`src/rtl/sram16x8_pkg.sv`:
```
// Shared constants and encodings for the two-requester SRAM arbiter.
// The state and side encodings are visible to any checker bound to the design.
package sram16x8_pkg;

   localparam int AW = 4;
   localparam int DW = 8;

   typedef enum logic {
      ST_CLEAR = 1'b0,
      ST_IDLE  = 1'b1
   } state_t;

   typedef enum logic {
      SIDE_A = 1'b0,
      SIDE_B = 1'b1
   } side_t;

endpackage

```
`src/rtl/sram16x8_rr_arbiter_rr_arb2.sv`:
```
// Two-way round-robin grant. rr_ptr names the side that wins the next tie
// and always moves to the side that was not just served.
module rr_arb2
   import sram16x8_pkg::*;
(
   input  logic       clk,
   input  logic       rst,
   input  logic [1:0] req,
   input  logic       en,
   output logic [1:0] gnt
);

   side_t rr_ptr;

   always_comb begin
      gnt = 2'b00;
      if (en) begin
         case (req)
            2'b01:   gnt = 2'b01;
            2'b10:   gnt = 2'b10;
            2'b11:   gnt = (rr_ptr == SIDE_A) ? 2'b01 : 2'b10;
            default: gnt = 2'b00;
         endcase
      end
   end

   always_ff @(posedge clk) begin
      if (rst) begin
         rr_ptr <= SIDE_A;
      end else if (gnt[0]) begin
         rr_ptr <= SIDE_B;
      end else if (gnt[1]) begin
         rr_ptr <= SIDE_A;
      end
   end

endmodule

```
`src/rtl/sram16x8_rr_arbiter.sv`:
```
// Shares one 16x8 sync dual-port SRAM between requesters A and B with a
// clear sequencer. Handshake: req_x is valid, fields held until gnt_x; gnt_x
// (combinational) accepts the request in that same cycle; reads return a
// single-cycle rvalid_x one cycle after the grant.
module sram16x8_rr_arbiter
   import sram16x8_pkg::*;
#(
   parameter int AW = sram16x8_pkg::AW,
   parameter int DW = sram16x8_pkg::DW
) (
   input  logic          clk,
   input  logic          rst,
   input  logic          req_a,
   input  logic          wr_a,
   input  logic [AW-1:0] addr_a,
   input  logic [DW-1:0] wdata_a,
   output logic          gnt_a,
   output logic          rvalid_a,
   output logic [DW-1:0] rdata_a,
   input  logic          req_b,
   input  logic          wr_b,
   input  logic [AW-1:0] addr_b,
   input  logic [DW-1:0] wdata_b,
   output logic          gnt_b,
   output logic          rvalid_b,
   output logic [DW-1:0] rdata_b,
   input  logic          clr_req,
   output logic          clr_done,
   output logic          mem_rst,
   output logic          mem_we,
   output logic          mem_en,
   output logic [AW-1:0] mem_w_addr,
   output logic [AW-1:0] mem_r_addr,
   output logic [DW-1:0] mem_data_w,
   input  logic [DW-1:0] mem_data_r
);

   state_t     state;
   state_t     state_nxt;
   logic       arb_en;
   logic [1:0] gnt;
   logic       rd_gnt;
   logic       pend_valid;
   side_t      pend_side;

   rr_arb2 u_arb (
      .clk (clk),
      .rst (rst),
      .req ({req_b, req_a}),
      .en  (arb_en),
      .gnt (gnt)
   );

   // Clear wins over any pending request; CLEAR always lasts exactly one cycle.
   always_comb begin
      state_nxt = state;
      arb_en    = 1'b0;
      mem_rst   = 1'b0;
      case (state)
         ST_CLEAR: begin
            mem_rst   = 1'b1;
            state_nxt = ST_IDLE;
         end
         ST_IDLE: begin
            if (clr_req) begin
               state_nxt = ST_CLEAR;
            end else begin
               arb_en = 1'b1;
            end
         end
         default: state_nxt = ST_CLEAR;
      endcase
   end

   always_comb begin
      mem_we     = 1'b0;
      mem_en     = 1'b0;
      mem_w_addr = '0;
      mem_r_addr = '0;
      mem_data_w = '0;
      rd_gnt     = 1'b0;
      if (gnt[0]) begin
         if (wr_a) begin
            mem_we     = 1'b1;
            mem_w_addr = addr_a;
            mem_data_w = wdata_a;
         end else begin
            mem_en     = 1'b1;
            mem_r_addr = addr_a;
            rd_gnt     = 1'b1;
         end
      end else if (gnt[1]) begin
         if (wr_b) begin
            mem_we     = 1'b1;
            mem_w_addr = addr_b;
            mem_data_w = wdata_b;
         end else begin
            mem_en     = 1'b1;
            mem_r_addr = addr_b;
            rd_gnt     = 1'b1;
         end
      end
   end

   // A read issued just before a clear still returns its pre-clear data.
   always_ff @(posedge clk) begin
      if (rst) begin
         state      <= ST_CLEAR;
         pend_valid <= 1'b0;
         pend_side  <= SIDE_A;
         clr_done   <= 1'b0;
      end else begin
         state      <= state_nxt;
         pend_valid <= rd_gnt;
         pend_side  <= gnt[1] ? SIDE_B : SIDE_A;
         clr_done   <= (state == ST_CLEAR);
      end
   end

   assign gnt_a    = gnt[0];
   assign gnt_b    = gnt[1];
   assign rvalid_a = pend_valid && (pend_side == SIDE_A);
   assign rvalid_b = pend_valid && (pend_side == SIDE_B);
   assign rdata_a  = mem_data_r;
   assign rdata_b  = mem_data_r;

endmodule

```
`config.mk`:
```
export PLATFORM = asap7
export DESIGN_NAME = sram16x8_rr_arbiter
export DESIGN_NICKNAME = d
export VERILOG_FILES = /design/src/rtl/sram16x8_pkg.sv /design/src/rtl/sram16x8_rr_arbiter_rr_arb2.sv /design/src/rtl/sram16x8_rr_arbiter.sv
export SDC_FILE = /design/constraint.sdc
export NUM_CORES = 1
export LEC_CHECK = 0
export BUFFER_PORTS_ARGS = -buffer_cell BUFx2_ASAP7_75t_R
export CAP_MARGIN = 30
export CORE_MARGIN = 2.5
export CORE_UTILIZATION = 34
export CORNER = TC
export DETAILED_ROUTE_END_ITERATION = 12
export PLACE_DENSITY = 0.85
export SLEW_MARGIN = 20
export SYNTH_ARGS = -nofsm -noshare
export SYNTH_HDL_FRONTEND = slang
export SYNTH_SLANG_ARGS = --single-unit
```
`constraint.sdc`:
```
# times in ps, capacitances in fF
create_clock -name clk -period 340 [get_ports clk]
set_input_delay 34 -clock clk [delete_from_list [all_inputs] [get_ports clk]]
set_output_delay 34 -clock clk [all_outputs]
set_load 0.5 [all_outputs]
```
# After elaboration in Yosys (flattened, before gate mapping)
# Index checks and enable logic that the tools add are counted.
[totals]
elab_cells = 43
out_inout_bits = 40
ff_bits = 5
in_bits = 39
[classes]
n_reduce_logical = 3
n_eq_ne = 3
bitwise = 2
mux = 30
[op_table]
columns = ["cell", "n"]
rows = [
  ["4-bit 2-to-1 mux", 8],
  ["8-bit 2-to-1 mux", 4],
  ["1-bit 2-to-1 mux", 14],
  ["2-bit one-hot mux with 3 select lines", 1],
  ["2-bit equality test, second input constant", 2],
  ["2-bit 2-to-1 mux", 2],
  ["2-bit by 1-bit equality test with 1-bit output, second input constant", 1],
  ["1-bit logical AND", 2],
  ["1-bit NOT", 2],
  ["1-bit one-hot mux with 2 select lines", 1],
  ["2-bit nonzero test", 1],
]

# Logic depth before layout (Yosys ltp)
# Gate-level depths: netlist of run 1.
[logic_depth]
word_depth = 5
ltp_mapped = 5
depth_no_buf = 4

# Modules after synthesis
# From an unflattened synthesis of run 1, not the netlist that was laid out.
[hier_totals]
hier_cells = 70
area_unflattened_um2 = 7.523
[modules_own_cells]
columns = ["mod", "area_per_inst_um2", "instances", "seq_area_each_um2", "cells_each"]
rows = [
  ["sram16x8_rr_arbiter", 6.546, 1, 1.166, 61],
  ["rr_arb2", 0.977, 1, 0.292, 9],
]

# Least setup slack after synthesis of run 1
# No wires, ideal clock.
[synth_timing]
kind = "register to output"
start = "register state"
end = "output mem_data_w[1]"
arrival_ps = 169.6
required_ps = 306.0
path_slack_ps = 136.4
path_buffers = 1
path_stages_with_launch = 6
path_cell_list = "DFFHQNx1 -> INVx1 -> AND2x2 -> AND3x2 -> BUFx6f -> AO32x1"
[synth_between]
elab_chain_len = 4
[synth_rtl]
columns = ["item", "line", "text"]
rows = [
  ["start: declaration", "sram16x8_rr_arbiter.sv:38", "state_t state;"],
  ["start signal: assignment", "sram16x8_rr_arbiter.sv:113", "state <= state_nxt;"],
  ["1-bit 2-to-1 mux *", "sram16x8_rr_arbiter.sv:59", "case (state)"],
  ["2-bit 2-to-1 mux *", "sram16x8_rr_arbiter_rr_arb2.sv:17", "if (en) begin"],
  ["8-bit 2-to-1 mux", "sram16x8_rr_arbiter.sv:92", "end else if (gnt[1]) begin"],
  ["8-bit 2-to-1 mux *", "sram16x8_rr_arbiter.sv:82", "if (gnt[0]) begin"],
  ["end: declaration", "sram16x8_rr_arbiter.sv:34", "output logic [DW-1:0] mem_data_w,"],
]
# Mark *: on every way between the ends. The rest lies on a longest branch, timed or not.

# Final worst setup path of run 1
[layout_timing]
start = "register u_arb.rr_ptr"
end = "output mem_en"
[layout_between]
elab_chain_len = 5
[layout_rtl]
columns = ["item", "line", "text"]
rows = [
  ["start: declaration", "sram16x8_rr_arbiter_rr_arb2.sv:13", "side_t rr_ptr;"],
  ["start signal: assignment", "sram16x8_rr_arbiter_rr_arb2.sv:29", "rr_ptr <= SIDE_A;"],
  ["start signal: assignment", "sram16x8_rr_arbiter_rr_arb2.sv:31", "rr_ptr <= SIDE_B;"],
  ["start signal: assignment", "sram16x8_rr_arbiter_rr_arb2.sv:33", "rr_ptr <= SIDE_A;"],
  ["2-bit 2-to-1 mux *", "sram16x8_rr_arbiter_rr_arb2.sv:21", "2'b11: gnt = (rr_ptr == SIDE_A) ? 2'b01 : 2'b10;"],
  ["2-bit one-hot mux with 3 select lines *", "sram16x8_rr_arbiter_rr_arb2.sv:18", "case (req)"],
  ["2-bit 2-to-1 mux *", "sram16x8_rr_arbiter_rr_arb2.sv:17", ""],
  ["1-bit 2-to-1 mux", "sram16x8_rr_arbiter.sv:92", ""],
  ["1-bit 2-to-1 mux *", "sram16x8_rr_arbiter.sv:82", ""],
  ["end: declaration", "sram16x8_rr_arbiter.sv:31", "output logic mem_en,"],
]
# Marked as above.

==> impl_metrics.yaml, run 1 <==
final_layout:
  layout_common_cells: "BUFx2 (58), AO32x1 (16), INVx1 (7), AND2x2 (6), DFFHQNx1 (5)"
  drive_above_1_share_pct: 68.6
  design_area_um2: 10.6
  syn2layout_area_growth_pct: 49.6
  layout_commonest_cell: "BUFx2"
  nets: 145
  nFillCells: 115
  diodes: 0
  fin_util_pct: 54.7
sta:
  rsz0062_at_grt: "no"
  period_share_pct: 85.4
  min_period_ps: 290
  relSlewSlack_pct: 78.7
  timing.final.ws_setup_ps: 49.6
  fin_skew_ps: 1.53
  timing.setup.tns_ps: 0
  fmax_mhz: 3440
  drv_slew: 0
  tightestPinTransition_ps: 68.3
  finalHoldViolCount: 0
  finalSetupViolCount: 0
global_routing:
  grt_use_total_pct: 3.85
  grt.busiest_layer: "M4"
  use_m4_pct: 7.21
  grt_pass1_vias: 789
  m2_usage_pct: 3.64
  grt_max_degree: 22
  grt_pass1_wl_um: 406
  grt_util_m3_pct: 5.57
  overflow: 0
cts:
  ctsHoldBuffers: 0
  clk_latency_ps: 36
  h-tree-depth: 1
  cts_tree: "built"
  postCtsSetupRepairBufs: 0
  cts.sinks: 5
  ctsResizeCount: 0
  path_clk_slew_ps: 12
  cts_buffers: 3
  clockRootBuffer: "BUFx2"
  clk_path_buf_depth: 2
drt:
  drt-total-wl_um: 295
  dr.pass1.iters: 2
  routedWlPerCell_um: 2.15
  drc: 0
  vias_per_cell: 5.97
  num_vias: 818
  final_antenna_net_count: 0
  drt_iter0_markers: 65
setup_path:
  path_buf_inv: 1
  crit_family: "simple AND/OR/NAND/NOR gates"
  crit_path_max_incr_delay_ps: 66
  arrival_ps: 256
  crit_fanout: 21
  r2r_cells: 4
  endpoint_kind: "primary output"
  cp.depth: 5
  cp_cell_sequence: "NAND2x1 -> AND4x2 -> AND2x2 -> OR2x2 -> BUFx2"
  slowest_stage: "AND4x2"
  crit_type: "register to primary output"
  cp-start-kind: "register"
  cp.required_ps: 306
  rrSetupSlack_ps: 123
  startpoint: "u_arb.rr_ptr$_SDFFE_PP0P_"
  crit-reg2reg-launch: "u_arb.rr_ptr$_SDFFE_PP0P_"
synth:
  synthAdderAreaFrac_pct: 0
  syn-num-nets: 106
  synth_area_um2: 7.09
  synth_compound_area_share_pct: 33.3
  ys_types: 18
  yosys.area_share.simple_pct: 17.7
  synth.yosys.warnings: 1
  ys_seq_area_share_pct: 20.6
  ys_ff_latch: 5
  synth_xor_xnor_area_share_pct: 0
  syn_inst: 67
  synth_comb_area_leader: "compound AO/OA/AOI/OAI gates"
  synth_area_per_cell_um2: 0.106
floorplan:
  start_util_pct: 36.6
  ioPinCount: 79
  die_area_um2: 91.5
  die_w_um: 9.57
  row_count: 16
  die_y_um: 9.57
  core_area_um2: 19.4
place:
  dpl_worst_slack_ps: 90.8
  port_buffers: 54
  place_congestion: 0.500
  hpwl_um: 266
  dpl_cell_area_um2: 10.3
hold_path:
  hold_path.startpoint: "clr_req"
  min_path_cells: 3
  hold_path_class: "primary input to register"
power:
  ir_drop_mv: 1.18
  p_leak_nw: 10.1
  power_mw: 0.0536
  power_density_nw_per_um2: 5060
outcome:
  outcome: "finished clean"
run:
  max-cap-violations: 0
stage by stage:
step	hold WS [ps]	instances
5_1_grt	27.9	137
6_report	29.6	137
2_1_floorplan	49.6	67
3_3_place_gp	67.9	133
3_5_place_dp	68.0	133
4_1_cts	29.0	137
state kept, by name, indices dropped and copies added (netlist names):
| register | count |
|---|---|
| clr_done | 1 |
| pend_side | 1 |
| u_arb.rr_ptr | 1 |
| pend_valid | 1 |
| state | 1 |
synthesized netlist by cell type:
library cell,number,area share [%]
OA21x2,3,4.3
BUFx6f,2,4.1
INVx2,1,0.82
AND2x2,6,7.4
AND3x1,1,1.2
BUFx2,17,17
NAND2x1,1,1.2
AND3x2,1,1.4
DFFHQNx1,5,21
AO21x2,1,1.4
NOR3x1,1,2.3
AO32x1,16,26
OR2x2,1,1.2
NOR2x1,1,1.2
INVx1,7,4.3
AO21x1,1,1.2
AND4x2,1,1.6
BUFx4f,1,1.6
cell families (layout without fill, tap and decap cells):
| logic type | count (synthesis) | in the layout |
|---|---|---|
| buffers and inverters | 28 | 66 |
| DFF | 5 | 5 |
| AOI/OAI and AO/OA | 21 | 21 |
| and+or+nand+nor | 13 | 13 |
final timing paths:
path | to
worst max-delay path | mem_en
worst min-delay path | state$_SDFF_PP0_
worst max register to register | pend_valid$_SDFF_PP0_
worst min register to register | clr_done$_SDFF_PP0_
cell type report:
type / instances / area (um2) / share of cell area, %
Clock buffer: 4 / 0.292 / 2.75
Tap cell: 32 / 0.933 / 8.80
Inverter: 8 / 0.365 / 3.44
Sequential cell: 5 / 1.46 / 13.8
Timing Repair Buffer: 54 / 3.94 / 37.1
Multi-Input combinational cell: 34 / 3.62 / 34.1
worst register-to-register path, delay by kind of cell (launching register included):
kind               cells  stage delay (ps)
and+or+nand+nor        3              122
AOI/OAI and AO/OA      1               22
DFF                    1               62
power by group:
part           switching, mW  total [mW]  leakage, nW  internal [mW]
Clock                0.00710      0.0188        0.273         0.0117
Sequential          0.000623      0.0190         1.12         0.0184
Combinational        0.00632      0.0157         8.72        0.00942
layer usage:
metal	vias up	wire length (um)
M4	31	97
M2	368	52
M3	107	106
M5	6	37
M6	0	0
M7	-	0
M1	306	-
Power figures use the tool's default switching activity.
==> run 2, diff against run 1 <==
CORE_MARGIN = 1   (was 2.5)
CORE_UTILIZATION = 29   (was 34)
PLACE_DENSITY = 0.77   (was 0.85)
clock period = 250 ps   (was 340 ps; I/O delays follow)
==> impl_metrics.yaml, run 2 (synthesis gave the netlist of run 1 again) <==
outcome:
  outcome: "finished, violations left"
  violations: "setup timing"
final_layout:
  fin_util_pct: 47.4
  drive_above_1_share_pct: 70.9
  layout_commonest_cell: "BUFx2"
  diodes: 0
  design_area_um2: 11.3
  syn2layout_area_growth_pct: 59.9
  nets: 150
  layout_common_cells: "BUFx2 (58), AO32x1 (16), INVx1 (7), AND2x2 (6), DFFHQNx1 (5)"
global_routing:
  grt_use_total_pct: 5.98
  grt_max_degree: 15
  grt_pass1_vias: 837
  grt_pass1_wl_um: 368
  overflow: 0
cts:
  ctsHoldBuffers: 0
  h-tree-depth: 1
  path_clk_slew_ps: 13
  clk_latency_ps: 36
  clk_path_buf_depth: 2
  clockRootBuffer: "BUFx2"
  cts.sinks: 5
  cts_buffers: 3
  cts_tree: "built"
setup_path:
  cp_cell_sequence: "INVx1 -> AND4x2 -> BUFx4f -> AO32x1 -> BUFx2"
  cp-start-kind: "register"
  slowest_stage: "DFFHQNx1"
  endpoint_kind: "primary output"
  cp.required_ps: 225
  arrival_ps: 227
  crit_path_max_incr_delay_ps: 58
  crit_type: "register to primary output"
  crit_fanout: 8
place:
  hpwl_um: 194
  port_buffers: 54
  dpl_cell_area_um2: 10.6
  place_congestion: 0.522
  dpl_worst_slack_ps: 22.9
floorplan:
  die_w_um: 6.94
  row_count: 18
  ioPinCount: 79
  die_area_um2: 48.2
  die_y_um: 6.94
  start_util_pct: 29.7
  core_area_um2: 23.9
sta:
  rsz0062_at_grt: "yes"
  period_share_pct: 101
  tightestPinTransition_ps: 45.5
  min_period_ps: 252
  fmax_mhz: 3970
  finalHoldViolCount: 0
  drv_slew: 0
  timing.final.ws_setup_ps: -2.09
  finalSetupViolCount: 11
  fin_skew_ps: 1.92
  relSlewSlack_pct: 85.8
power:
  seqPwrFrac_pct: 34.1
  p_leak_nw: 11.2
  p_switching_mw: 0.0202
  power_density_nw_per_um2: 6660
  power_mw: 0.0754
  pwr-share-clk_pct: 35.1
  ir_drop_mv: 2.40
  internal-power_mw: 0.0552
  switching_share_pct: 26.8
  p_comb_share_pct: 30.8
drt:
  routedWlPerCell_um: 1.56
  dr.pass1.iters: 4
  num_vias: 837
  drt-total-wl_um: 228
  vias_per_cell: 5.73
  final_antenna_net_count: 0
  drt_iter0_markers: 3
  drc: 0
run:
  max-cap-violations: 0
hold_path:
  hold_path_class: "primary input to register"
-- run 2: cell types whose count changed in the layout (fill, tap and decap cells not counted), sizes merged --
cell  change
BUF       +5
-- run 2: path summary, 6_finish.rpt --
check	depth (start not counted)	slack, ps	to	from
worst max-delay path	5	-2	mem_data_w[4]	state$_SDFF_PP0_
worst max register to register	5	60	u_arb.rr_ptr$_SDFFE_PP0P_	state$_SDFF_PP0_
worst min-delay path	3	19	state$_SDFF_PP0_	clr_req
worst min register to register	1	69	state$_SDFF_PP0_	state$_SDFF_PP0_
-- run 2: layout make-up --
cell class | count | area, um2
Fill cell | 146 | 12.6
Inverter | 8 | 0.365
Sequential cell | 5 | 1.46
Multi-Input combinational cell | 34 | 3.73
Clock buffer | 4 | 0.292
Tap cell | 36 | 1.05
Timing Repair Buffer | 59 | 4.43
-- run 2: what timing repair did --
item	in CTS	in global routing
setup buffers	2	1
pin swaps	2	1
gates resized for setup	2	2
gates cloned	0	0
endpoints found under the setup margin	18	18
-- run 2: worst max-delay path, delay by kind of cell, from the launching register on --
family / cells / cell delay [ps]
flip-flops: 1 / 58
AO/OA/AOI/OAI: 1 / 25
AND/OR/NAND/NOR: 1 / 44
buffers and inverters: 3 / 62
-- run 2: through the flow --
stage	hold slack, ps	TNS (ps)	instances
after detailed placement	50.0	0	139
after global placement	50.0	0	139
final	19.1	-10.5	146
after floorplan	40.6	0	67
after CTS	18.7	-17.5	145
after global routing	18.9	-124	146
-- run 2: metal layers --
metal	vias to the layer above	global-route usage (%)	wire length (um)
M2	372	9.91	67
M1	316	-	-
M4	52	5.61	43
M5	3	4.35	26
M6	0	0.134	0
M7	-	0	0
M3	94	10.1	91
-- run 2: power groups by stage --
stage | Sequential [mW] | Clock (mW) | Combinational, mW
final | 0.0257 | 0.0264 | 0.0233
after detailed placement | 0.0265 | 0 | 0.0217
after floorplan | 0.0264 | 0 | 0.0131
after global routing | 0.0258 | 0.0278 | 0.0245
after CTS | 0.0258 | 0.0267 | 0.0226
after global placement | 0.0264 | 0 | 0.0213
==> run 3, diff against run 2 <==
PLACE_DENSITY = 0.75   (was 0.77)
==> impl_metrics.yaml, run 3 (synthesis gave the netlist of run 1 again) <==
outcome:
  outcome: "finished, violations left"
  violations: "setup timing"
drt:
  drc: 0
  num_vias: 822
  final_antenna_net_count: 0
  vias_per_cell: 5.67
  drt-total-wl_um: 235
  drt_iter0_markers: 17
  routedWlPerCell_um: 1.62
  dr.pass1.iters: 4
power:
  p_switching_mw: 0.0195
  p_leak_nw: 12.4
  switching_share_pct: 25.9
  p_comb_share_pct: 31.8
  ir_drop_mv: 2.04
  power_mw: 0.0753
  seqPwrFrac_pct: 34.2
  power_density_nw_per_um2: 6520
  internal-power_mw: 0.0558
  pwr-share-clk_pct: 34.0
final_layout:
  nFillCells: 131
  layout_commonest_cell: "BUFx2"
  seq_area_um2: 1.46
  layout_common_cells: "BUFx2 (41), BUFx3 (19), AO32x1 (16), INVx1 (7), AND2x2 (6)"
  nets: 149
  syn2layout_area_growth_pct: 63.0
  fin_util_pct: 48.4
  layoutNonFillerInstCount: 145
  design_area_um2: 11.5
  multi_input_area_um2: 3.73
  diodes: 0
  drive_above_1_share_pct: 70.6
sta:
  hold_ws_ps: 19.5
  fmax_mhz: 3920
  timing.setup.tns_ps: -39.4
  tightestPinTransition_ps: 45.1
  finalHoldViolCount: 0
  fin_skew_ps: 2.00
  relSlewSlack_pct: 85.9
  drv_slew: 0
  rsz0062_at_grt: "yes"
  timing.final.ws_setup_ps: -5.03
  min_period_ps: 255
  period_share_pct: 102
  finalSetupViolCount: 15
floorplan:
  die_y_um: 6.94
  die_area_um2: 48.2
  row_count: 18
  die_w_um: 6.94
  core_area_um2: 23.9
  start_util_pct: 29.7
  ioPinCount: 79
global_routing:
  grt_max_degree: 15
  grt_pass1_wl_um: 369
  grt_use_total_pct: 5.90
  overflow: 0
  grt_pass1_vias: 855
  grt_util_m3_pct: 10.0
  use_m4_pct: 8.76
  grt.busiest_layer: "M3"
  m2_usage_pct: 8.51
cts:
  cts_tree: "built"
  h-tree-depth: 1
  clk_path_buf_depth: 2
  clk_latency_ps: 36
  path_clk_slew_ps: 13
  clockRootBuffer: "BUFx2"
  cts.sinks: 5
  cts_buffers: 3
setup_path:
  crit_type: "register to primary output"
  cp_cell_sequence: "BUFx3 -> OA21x2 -> AND3x4 -> AO32x1 -> BUFx3"
  endpoint_kind: "primary output"
  crit_fanout: 13
  startpoint: "u_arb.rr_ptr$_SDFFE_PP0P_"
  arrival_ps: 230
  cp.required_ps: 225
  r2r_end: "u_arb.rr_ptr$_SDFFE_PP0P_"
  cp-start-kind: "register"
  cpMostUsedCell: "BUFx3"
  endpoint: "mem_data_w[3]"
  rrSetupSlack_ps: 61
  crit-reg2reg-launch: "state$_SDFF_PP0_"
  r2r_cells: 5
  crit_path_max_incr_delay_ps: 55
  slowest_stage: "DFFHQNx1"
place:
  numPlacedInstances: 138
  dpl_worst_slack_ps: 18.2
  place_congestion: 0.598
  dpl_cell_area_um2: 10.5
  hpwl_um: 190
  port_buffers: 54
run:
  max-cap-violations: 0
hold_path:
  hold_path_class: "primary input to register"
==> run 3: routing by layer <==
metal | wire length (um) | share of wire [%] | up-vias
M1 | - | - | 314
M7 | 0 | 0 | -
M6 | 0 | 0 | 0
M2 | 64 | 27 | 393
M4 | 67 | 29 | 24
M5 | 12 | 5.1 | 3
M3 | 91 | 39 | 88
==> run 3: critical path: cells and delay by family, from the launching register on <==
family,cells,cell delay [ps]
buffers and inverters,2,44
AO/OA/AOI/OAI,2,62
AND/OR/NAND/NOR,1,31
flip-flops,1,55
==> run 3: timing repair <==
action | CTS | global route
endpoints found under the setup margin | 17 | 17
hold endpoints to repair | 0 | 0
gates resized for setup | 23 | 1
cloned | 1 | 0
hold buffers | 0 | 0
setup buffers | 1 | 1
pin swaps | 10 | 5
==> run 3: how the worst min path moves through the flow <==
| stage | startpoint | to | depth (start not counted) |
|---|---|---|---|
| floorplan | clr_req | state$_SDFF_PP0_ | 2 |
| global placement | mem_data_r[1] | rdata_a[1] | 0 |
| detailed placement | mem_data_r[1] | rdata_a[1] | 0 |
| CTS | clr_req | state$_SDFF_PP0_ | 3 |
| global route | clr_req | state$_SDFF_PP0_ | 3 |
| finish | clr_req | state$_SDFF_PP0_ | 3 |
==> run 3: layout make-up <==
type | instances | area share, %
clock buffers | 4 | 2.53
repair buffers | 58 | 40.3
inverters | 8 | 3.16
multi-input cells | 34 | 32.3
flip-flops and latches | 5 | 12.6
well taps | 36 | 9.09
==> run 3: power by group through the flow <==
stage	sequential (mW)	combinational, mW	clock [mW]
after global routing	0.0258	0.0249	0.0266
after detailed placement	0.0265	0.0213	0
after floorplan	0.0264	0.0131	0
after global placement	0.0264	0.0211	0
final	0.0257	0.0239	0.0256
after CTS	0.0259	0.0232	0.0259
